File: src/rtl/fta_pkg.sv
// Bus types shared by FTA initiators and targets: 128-bit command request
// and response records.
package fta_pkg;

  typedef logic [31:0] fta_address_t;
  typedef logic [7:0]  fta_tranid_t;

  typedef struct packed {
    logic [5:0]   cid;
    fta_tranid_t  tid;
    logic         cyc;
    logic         stb;
    logic         we;
    logic [15:0]  sel;
    fta_address_t padr;
    logic [127:0] data1;
  } fta_cmd_request128_t;

  typedef struct packed {
    logic [5:0]   cid;
    fta_tranid_t  tid;
    logic         stall;
    logic         ack;
    logic         err;
    logic [127:0] dat;
  } fta_cmd_response128_t;

endpackage

File: src/rtl/video_line_fetch_pkg.sv
// Shared video definitions: line-fetch FSM states, fetch geometry constants
// and the line address helper.
package video_line_fetch_pkg;
  import fta_pkg::*;

  typedef enum logic [1:0] {
    ST_IDLE  = 2'd0,
    ST_ISSUE = 2'd1,
    ST_DRAIN = 2'd2
  } video_fetch_state_t;

  localparam int WORD_BYTES = 16;
  localparam int DATA_W     = 128;
  localparam int LINE_W     = 12;
  localparam int WPL_W      = 12;
  localparam int STRIDE_W   = 16;

  function automatic fta_address_t line_address(fta_address_t base,
                                                logic [LINE_W-1:0] line,
                                                logic [STRIDE_W-1:0] stride);
    return base + fta_address_t'(line) * fta_address_t'(stride);
  endfunction

endpackage

File: src/rtl/edge_det.sv
// Rising-edge detector for a level input; output is combinational against
// the registered previous value.
module edge_det (
  input  logic clk,
  input  logic rst_n,
  input  logic d,
  output logic rise
);

  logic d_reg;

  always_ff @(posedge clk) begin
    if (!rst_n) d_reg <= 1'b0;
    else        d_reg <= d;
  end

  assign rise = d & ~d_reg;

endmodule

File: src/rtl/video_fetch_rob.sv
// Reorder buffer: responses land by transaction id, words leave in issue
// order from the head slot through a registered read with write bypass.
module video_fetch_rob
  import video_line_fetch_pkg::*;
#(
  parameter int MAXO = 8,
  parameter int IW   = $clog2(MAXO)
) (
  input  logic              clk,
  input  logic              rst_n,
  input  logic              alloc,
  input  logic [IW-1:0]     alloc_idx,
  input  logic              wr,
  input  logic [IW-1:0]     wr_idx,
  input  logic [DATA_W-1:0] wr_dat,
  input  logic              pop,
  output logic [MAXO-1:0]   pending,
  output logic [MAXO-1:0]   filled,
  output logic              head_vld,
  output logic [DATA_W-1:0] head_dat
);

  logic [DATA_W-1:0] mem [MAXO];
  logic [DATA_W-1:0] rd_reg;
  logic [IW-1:0]     head_reg;
  logic [IW-1:0]     head_next;

  assign head_next = pop ? head_reg + IW'(1) : head_reg;

  always_ff @(posedge clk) begin
    if (wr) mem[wr_idx] <= wr_dat;
  end

  // Read the slot that will be head next cycle; a same-cycle write to it wins.
  always_ff @(posedge clk) begin
    if (!rst_n) begin
      rd_reg   <= '0;
      head_reg <= '0;
    end else begin
      head_reg <= head_next;
      if (wr && wr_idx == head_next) rd_reg <= wr_dat;
      else                           rd_reg <= mem[head_next];
    end
  end

  for (genvar gi = 0; gi < MAXO; gi++) begin : g_slot
    logic pend_reg;
    logic fill_reg;

    always_ff @(posedge clk) begin
      if (!rst_n) begin
        pend_reg <= 1'b0;
        fill_reg <= 1'b0;
      end else begin
        if (alloc && alloc_idx == IW'(gi))   pend_reg <= 1'b1;
        else if (wr && wr_idx == IW'(gi))    pend_reg <= 1'b0;
        if (wr && wr_idx == IW'(gi))         fill_reg <= 1'b1;
        else if (pop && head_reg == IW'(gi)) fill_reg <= 1'b0;
      end
    end

    assign pending[gi] = pend_reg;
    assign filled[gi]  = fill_reg;
  end

  assign head_vld = filled[head_reg];
  assign head_dat = rd_reg;

endmodule

File: src/rtl/video_line_fetch.sv
// Video line fetcher: issues up to MAXO outstanding 128-bit reads per line
// and returns the words to the pixel consumer in address order.
module video_line_fetch
  import fta_pkg::*;
  import video_line_fetch_pkg::*;
#(
  parameter logic [5:0] CID  = 6'd3,
  parameter int         MAXO = 8
) (
  input  logic                 clk,
  input  logic                 rst_n,
  input  logic                 en,
  input  logic                 vSync,
  input  logic                 hstart,
  input  fta_address_t         base_adr,
  input  logic [15:0]          stride,
  input  logic [11:0]          wpl,
  output fta_cmd_request128_t  req,
  input  fta_cmd_response128_t resp,
  output logic [127:0]         pix_dat,
  output logic                 pix_vld,
  input  logic                 pix_rdy,
  output logic                 busy,
  output logic                 ovr
);

  localparam int IW = $clog2(MAXO);

  video_fetch_state_t state_reg, state_next;
  logic [LINE_W-1:0]  line_reg, line_cur;
  logic               vs_pend_reg, vs_rise;
  fta_address_t       padr_reg;
  logic [IW-1:0]      tid_reg;
  logic [WPL_W-1:0]   word_reg, wpl_reg;
  logic [IW:0]        outst_reg;
  logic               ovr_reg;
  logic               start, cyc, accept, pop, resp_hit;
  logic [MAXO-1:0]    rob_pending, rob_filled;
  logic [DATA_W-1:0]  rob_wr_dat;

  edge_det u_vs_edge (
    .clk  (clk),
    .rst_n(rst_n),
    .d    (vSync),
    .rise (vs_rise)
  );

  assign start    = (state_reg == ST_IDLE) && hstart && en && (wpl != '0);
  assign line_cur = (vs_pend_reg || vs_rise) ? '0 : line_reg;
  assign accept   = cyc && !resp.stall;
  assign pop      = pix_vld && pix_rdy;
  // Only ids we actually issued (upper bits clear, slot awaiting data) count.
  assign resp_hit = resp.ack && (resp.cid == CID) && ((resp.tid >> IW) == '0)
                    && rob_pending[resp.tid[IW-1:0]];
  assign rob_wr_dat = resp.err ? '0 : resp.dat;

  always_comb begin
    state_next = state_reg;
    cyc        = 1'b0;
    case (state_reg)
      ST_IDLE: begin
        if (start) state_next = ST_ISSUE;
      end
      ST_ISSUE: begin
        cyc = (outst_reg != (IW+1)'(MAXO)) && !rob_pending[tid_reg] && !rob_filled[tid_reg];
        if (cyc && !resp.stall && word_reg == wpl_reg - WPL_W'(1)) state_next = ST_DRAIN;
      end
      ST_DRAIN: begin
        if (outst_reg == '0 && rob_pending == '0 && rob_filled == '0) state_next = ST_IDLE;
      end
      default: state_next = ST_IDLE;
    endcase
  end

  always_ff @(posedge clk) begin
    if (!rst_n) begin
      state_reg   <= ST_IDLE;
      line_reg    <= '0;
      vs_pend_reg <= 1'b0;
      padr_reg    <= '0;
      tid_reg     <= '0;
      word_reg    <= '0;
      wpl_reg     <= '0;
      outst_reg   <= '0;
      ovr_reg     <= 1'b0;
    end else begin
      state_reg <= state_next;
      if (vs_rise) vs_pend_reg <= 1'b1;
      if (start) begin
        vs_pend_reg <= 1'b0;
        line_reg    <= line_cur + LINE_W'(1);
        padr_reg    <= line_address(base_adr, line_cur, stride);
        word_reg    <= '0;
        wpl_reg     <= wpl;
      end
      if (accept) begin
        padr_reg <= padr_reg + fta_address_t'(WORD_BYTES);
        tid_reg  <= tid_reg + IW'(1);
        word_reg <= word_reg + WPL_W'(1);
      end
      case ({accept, pop})
        2'b10:   outst_reg <= outst_reg + (IW+1)'(1);
        2'b01:   outst_reg <= outst_reg - (IW+1)'(1);
        default: outst_reg <= outst_reg;
      endcase
      if ((hstart && state_reg != ST_IDLE) || (resp_hit && resp.err)) ovr_reg <= 1'b1;
    end
  end

  video_fetch_rob #(.MAXO(MAXO)) u_rob (
    .clk      (clk),
    .rst_n    (rst_n),
    .alloc    (accept),
    .alloc_idx(tid_reg),
    .wr       (resp_hit),
    .wr_idx   (resp.tid[IW-1:0]),
    .wr_dat   (rob_wr_dat),
    .pop      (pop),
    .pending  (rob_pending),
    .filled   (rob_filled),
    .head_vld (pix_vld),
    .head_dat (pix_dat)
  );

  always_comb begin
    req      = '0;
    req.cyc  = cyc;
    req.stb  = cyc;
    req.we   = 1'b0;
    req.sel  = (state_reg == ST_ISSUE) ? '1 : '0;
    req.cid  = CID;
    req.tid  = fta_tranid_t'(tid_reg);
    req.padr = padr_reg;
  end

  assign busy = (state_reg != ST_IDLE);
  assign ovr  = ovr_reg;

endmodule
File: config.mk
export PLATFORM = ihp-sg13g2
export DESIGN_NAME = video_line_fetch
export DESIGN_NICKNAME = d
export VERILOG_FILES = /design/src/rtl/fta_pkg.sv /design/src/rtl/video_line_fetch_pkg.sv /design/src/rtl/edge_det.sv /design/src/rtl/video_fetch_rob.sv /design/src/rtl/video_line_fetch.sv
export SDC_FILE = /design/constraint.sdc
export NUM_CORES = 2
export LEC_CHECK = 0
export BUFFER_PORTS_ARGS = -buffer_cell sg13g2_buf_2
export CORE_ASPECT_RATIO = 0.8
export CORE_MARGIN = 20
export CORE_UTILIZATION = 42
export CTS_BUF_LIST = sg13g2_buf_16
export CTS_CLUSTER_DIAMETER = 120
export DETAILED_ROUTE_END_ITERATION = 10
export MAX_ROUTING_LAYER = Metal4
export PLACE_DENSITY = 0.7
export SLEW_MARGIN = 15
export SYNTH_ARGS = -nofsm -noshare
export SYNTH_HDL_FRONTEND = slang
export SYNTH_SLANG_ARGS = --single-unit
File: constraint.sdc
create_clock -name clk -period 5.3 [get_ports clk]
set_clock_uncertainty 0.05 [all_clocks]
set_input_delay 0.265 -clock clk [delete_from_list [all_inputs] [get_ports clk]]
set_output_delay 0.265 -clock clk [all_outputs]
set_load 0.01 [all_outputs]
Word-level counts from Yosys, hierarchy flattened
Memory sizes are Yosys's and may differ from the RTL's. A register that Yosys moved wholly into a read port is not among the register bits.
Cells that the tools add are included.
{ "totals": {"regBits": 99, "latch_bits": 0, "ramBits": 1024, "rom_bits": 0, "inputBits": 211, "output_inout_bits": 324, "elab_cells": 207, "mem_count": 1} }
{ "mem_list": {"columns": ["memory", "depth", "word_bits", "read_ports", "rd_ports_with_merged_regs", "write_ports", "line_no", "rtl"], "rows": [
  ["u_rob.mem", 8, 128, 1, 1, 1, "video_fetch_rob.sv:23", "logic [DATA_W-1:0] mem [MAXO];"]
]} }
{ "op_classes": {"add_sub_neg": 9, "multipliers": 1, "div": 0, "n_lt_le_gt_ge": 3, "eq_ne": 31, "shift": 0, "mux": 56, "bitwise_logic": 3, "n_reduce_logical": 76} }
{ "op_table": {"columns": ["operator", "count"], "rows": [
  ["$mux W128", 1],
  ["$mux W32", 2],
  ["$logic_and A1 B1 Y1", 40],
  ["$mux W1", 39],
  ["$reduce_bool A2 Y1", 19],
  ["$eq A3 B3 Y1 const B", 12],
  ["$mux W12", 3],
  ["$add A32 B28 Y32", 1],
  ["$add A32 B5 Y32 const B", 1],
  ["$mul A12 B16 Y28", 1],
  ["$add A12 B1 Y12 const B", 2],
  ["$logic_not A8 Y1", 3],
  ["$eq A3 B2 Y1 const B", 6],
  ["$mux W16", 1],
  ["$bmux W1 S3", 4],
  ["$eq A12 B12 Y1", 1],
  ["$lt A3 B4 Y1 const B", 3],
  ["$reduce_bool A12 Y1", 1],
  ["$sub A12 B1 Y12 const B", 1],
  ["$eq A3 B1 Y1 const B", 3],
  ["$logic_not A3 Y1", 3],
  ["$pmux W4 S2", 1],
  ["$add A3 B1 Y3 const B", 2],
  ["$eq A6 B2 Y1 const B", 1],
  ["17 further kinds", 28]
]} }

Longest topological paths before layout
{ "logic_depth": {"word_depth": 9, "mapped_depth": 36, "depth_no_buf": 25} }

By module
Synthesis repeated with hierarchy kept, for this count alone.
{ "unflattened": {"hier_cells": 7853, "hier_area_um2": 141433.2} }
{ "by_module_without_submodules": {"columns": ["mod", "instances", "cells_each", "area_each_um2"], "rows": [
  ["video_fetch_rob", 1, 5066, 110567.2],
  ["video_line_fetch", 1, 2783, 30787.9],
  ["edge_det", 1, 4, 78.0]
]} }

Worst setup path after synthesis
No wires, ideal clock.
{ "synth_timing": {"path_type": "reg2reg", "startpoint": "register vs_pend_reg", "endpoint": "register padr_reg[30]", "t_arrival_ns": 3.743, "slack_ns": 1.381, "stages_incl_launch_ff": 34, "path_buffers": 8, "cell_sequence": "dfrbpq_1 -> buf_8 -> buf_16 -> nor2b_2 -> buf_8 -> nand3_1 -> buf_4 -> a21o_1 -> a221oi_1 -> xnor2_1 -> xor2_1 -> xnor2_1 -> xnor2_1 -> xor2_1 -> buf_2 -> nand3b_1 -> buf_4 -> a221oi_1 -> o21ai_1 -> a221oi_1 -> o21ai_1 -> and4_1 -> buf_4 -> a221oi_1 -> buf_4 -> nand4_1 -> and4_1 -> a22oi_1 -> or4_1 -> a21oi_2 -> nor3_1 -> mux2_1 -> nor2_1 -> nor4_2"} }
{ "synth_between": {"elab_chain_cells": 6} }
{ "synth_rtl": {"columns": ["item", "line_no", "rtl"], "rows": [
  ["start: declaration", "video_line_fetch.sv:31", "logic vs_pend_reg, vs_rise;"],
  ["start signal: assignment", "video_line_fetch.sv:79", "vs_pend_reg <= 1'b0;"],
  ["start signal: assignment", "video_line_fetch.sv:88", "if (vs_rise) vs_pend_reg <= 1'b1;"],
  ["start signal: assignment", "video_line_fetch.sv:90", "vs_pend_reg <= 1'b0;"],
  ["$logic_or A1 B1 Y1", "video_line_fetch.sv:49", "assign line_cur = (vs_pend_reg || vs_rise) ? '0 : line_reg;"],
  ["$mux W12", "video_line_fetch.sv:49", null],
  ["$mul A12 B16 Y28", "video_line_fetch_pkg.sv:21", "return base + fta_address_t'(line) * fta_address_t'(stride);"],
  ["$add A32 B28 Y32", "video_line_fetch_pkg.sv:21", null],
  ["$mux W32", "video_line_fetch.sv:89", "if (start) begin"],
  ["$mux W32", "video_line_fetch.sv:96", "if (accept) begin"],
  ["end signal: assignment", "video_line_fetch.sv:92", "padr_reg <= line_address(base_adr, line_cur, stride);"],
  ["end signal: assignment", "video_line_fetch.sv:97", "padr_reg <= padr_reg + fta_address_t'(WORD_BYTES);"],
  ["end: declaration", "video_line_fetch.sv:32", "fta_address_t padr_reg;"]
]} }
Every way passes these cells. The select of a mux whose other input is x is not followed.
A chain may end at the register's enable or synchronous reset.

Final worst setup path
{ "layout_timing": {"startpoint": "input port vSync", "endpoint": "register padr_reg[29]"} }
{ "layout_between": {"elab_chain_cells": 7} }
{ "layout_rtl": {"columns": ["item", "line_no", "rtl"], "rows": [
  ["start: declaration", "video_line_fetch.sv:13", "input logic vSync,"],
  ["$and A1 B1 Y1", "edge_det.sv:17", "assign rise = d & ~d_reg;"],
  ["$logic_or A1 B1 Y1", "video_line_fetch.sv:49", null],
  ["$mux W12", "video_line_fetch.sv:49", null],
  ["$mul A12 B16 Y28", "video_line_fetch_pkg.sv:21", null],
  ["$add A32 B28 Y32", "video_line_fetch_pkg.sv:21", null],
  ["$mux W32", "video_line_fetch.sv:89", null],
  ["$mux W32", "video_line_fetch.sv:96", null]
]} }
Every way passes these cells. The select of a mux whose other input is x is not followed.

==> summary.md <==
| Metric | Value |
|---|---|
| Slowest cell delay on critical path | `approximately 0.4 ns` |
| Die Y | `528 um` |
| Multi-input logic area | `between 50,000 and 60,000 um^2` |
| CP most frequent cell | `xnor2_1` |
| Sum Neg Setup Slack | `0 ns` |
| Yosys Warn Count | `1` |
| Vias post-DR | `approximately 56,000` |
| Post-route ant nets | `0` |
| First-pass GRT wire length | `just over 400,000 um` |
| Failing checks | `fanout limit` |
| Status | `finished, violations left` |
| Fin. Hold Viols | `0` |
| Place WS | `between 0.2 and 0.3 ns` |
| CTS clk-pin slew, worst paths | `0.02 ns` |
| Fin. max-slew vios | `0` |
| Width of the die | `about 650 um` |
| RSZ-0062 raised after global routing | `false` |
| Final WS setup | `0.297 ns` |
| Tap Count | `0` |
| Synth-to-Final Area Change | `18.1%` |
| 1st-pass router iterations | `5` |
| Sequential area share after synthesis | `a little under 50%` |
| Critical Path End Type | `flop` |
| CTS buffer count | `~210` |
| Cell Area, Synth | `~130,000 um^2` |
| Crit path required time | `between 5 and 6 ns` |
| Fraction of layout cells with a size suffix above 1 | `6.84%` |
| Total GRT Usage | `about 13%` |
| DRC errors left | `0` |
| P_leak | `about 10,000 nW` |
| Cell Rows | `roughly 130` |
| Crit-path slowest cell | `dlygate4sd3_1` |
| Count leader, synth | `nand2_1` |
| Antenna violations before repair | `7` |
| Synth area leaders | `dfrbpq_1 (49%), o21ai_1 (9.9%), nand2_1 (8.5%)` |
| Grt total ovfl | `0` |
| Total power | `roughly 0.023 W` |
| Final HPWL DP | `around 210,000 um` |
| Largest register FFs | `~1,000` |
| Yosys reg bits | `around 1,300` |
| H-tree levels | `5` |
| Post-synthesis instance total | `7,462` |
| Fmax | `between 0.15 and 0.2 GHz` |
| Netlist cell types | `40` |
| Startpoint types | `input port` |
| Slew of the pin with the lowest slew margin | `between 0.6 and 0.7 ns` |
| Yosys top cell by area | `dfrbpq_1` |
| Crit path max fanout | `8` |
| Fin crit share | `94.4%` |
| FF/Latch Area | `between 60,000 and 70,000 um^2` |
| Fillers | `roughly 16,000` |
| CTS tree | `built` |
| I/O pins | `535` |
| Max Cap Viol | `0` |
| Wire per inst | `roughly 29 um` |
| Syn_area_per_cell | `between 15 and 20 um^2` |
| Min-delay worst type | `in2reg` |
| Critical path type | `in2reg` |
| Total Die Area | `344,000 um^2` |
| VDD IR-drop max | `between 0.006 and 0.007 V` |
| Final Setup Violations | `0` |
| Core Util, Final | `approximately half` |
| DR vias/cell | `a little under 6` |
| Yosys top cell area share | `roughly half` |
| Hold WS | `about 0.095 ns` |
| Vias in the first global route | `56,425` |
| Routed Metal3 length | `119,000 um` |
| GPL Wtd Cong | `roughly 0.64` |
| Pins over their fanout limit | `1` |
| Port Buf Inserts | `between 300 and 400` |
| Most used DFF post-synth | `dfrbpq_1` |
| Final nets | `9,555` |
| Core area | `roughly 300,000 um^2` |
| Cell Pwr Density | `152 nW/um^2` |
| Clock sink count | `roughly 1,300` |
| Metal2 wire length | `roughly 140,000 um` |
| Clock tree buffer depth | `4` |
| Iter 0 DRT Violations | `2,863` |
| Slew HR | `about 73%` |
| Fin crit period | `5.00 ns` |
| Arr. time, crit path | `approximately 5.2 ns` |
| Wirelength, routed | `about 270,000 um` |
| Metal4 routed WL | `slightly above 8000 um` |
| Largest net degree at the start of global routing | `17` |
| Root buffer cell | `buf_16` |
| Commonest cells post-synth | `nand2_1 (1,462), o21ai_1 (1,371), dfrbpq_1 (1,251)` |
| Clock latency on the worst-skew pair | `approximately 0.47 ns` |
| Starting Density | `roughly 42%` |
[worst max-delay path, delay by kind of cell]
family / cells / cell delay, ns
simple gates: 9 / 1.43
xor+xnor: 8 / 1.40
buf+inv: 7 / 1.19
compound gates: 8 / 0.95
[layer usage]
metal	part of all wire (%)	global-route usage (%)	vias to the layer above
Metal5	0	-	-
Metal4	3.1	0.227	0
Metal3	44	15.9	1168
Metal2	53	23.5	25640
Metal1	-	-	28708
[layout make-up]
type	count	area share, %
clock inverter	2	0.0110
inverter	74	0.272
timing repair buffer	1337	7.75
tie	1391	6.83
sequential	1251	41.4
multi-input combinational	5081	37.2
clock buffer	212	6.50
antenna	4	0.0147
[where the power goes]
| group | internal [W] | switching (W) |
|---|---|---|
| combinational | 0.000281 | 0.000576 |
| sequential | 0.0128 | 0.0000292 |
| clock | 0.00582 | 0.00296 |
[cell usage in the layout (no fill, tap or decap), types with 22 or more instances in the layout]
cell	Yosys	routed
a21o_1	63	63
a21oi_1	190	189
a221oi_1	40	40
a22oi_1	82	82
and2_1	88	88
and3_1	28	28
and4_1	22	22
buf_1	917	816
buf_16	4	212
buf_2	74	410
dfrbpq_1	1251	1251
dlygate4sd3_1	0	108
inv_1	74	75
mux2_1	149	149
mux4_1	260	260
nand2_1	1462	1462
nand2b_1	165	165
nand3_1	180	180
nand4_1	55	55
nor2_1	330	330
nor2b_1	48	47
nor3_1	47	47
o21ai_1	1371	1371
or2_1	53	53
tiehi	1	1253
tielo	1	138
xnor2_1	271	271
xor2_1	111	111
[worst paths after layout]
path,from,end,slack [ns],depth (start not counted)
max,vSync,padr_reg[29]$_SDFFE_PN0P_,0.30,32
min,rst_n,state_reg[1]$_SDFFE_PN0P_,0.09,3
max reg2reg,vs_pend_reg$_SDFFE_PP0P_,padr_reg[29]$_SDFFE_PN0P_,0.40,29
min reg2reg,u_rob.mem[2][2]$_DFFE_PP_,u_rob.mem[2][2]$_DFFE_PP_,0.23,2
[timing repair]
action                                 CTS  global route
setup endpoints to repair                0             6
setup buffers                            0             4
endpoints found under the hold margin  127            37
resized for setup                        0             2
hold buffers                            97            11
[kinds of logic after synthesis]
family	Yosys count	synth area share [%]
flops	1251	48.9
mux	409	10.1
buf+inv	1128	7.14
other cells	2	0.0116
simple gates	2542	16.3
xor+xnor	382	4.43
compound gates	1748	13.1
[metrics by stage]
| step | area, um^2 | std cells |
|---|---|---|
| after floorplan | 135000 | 8851 |
| after global placement | 136000 | 9022 |
| after detailed placement | 136000 | 9022 |
| after CTS | 148000 | 9333 |
| after global routing | 148000 | 9350 |
| final | 148000 | 9352 |
Note: power is estimated with default switching activity, not from simulation.
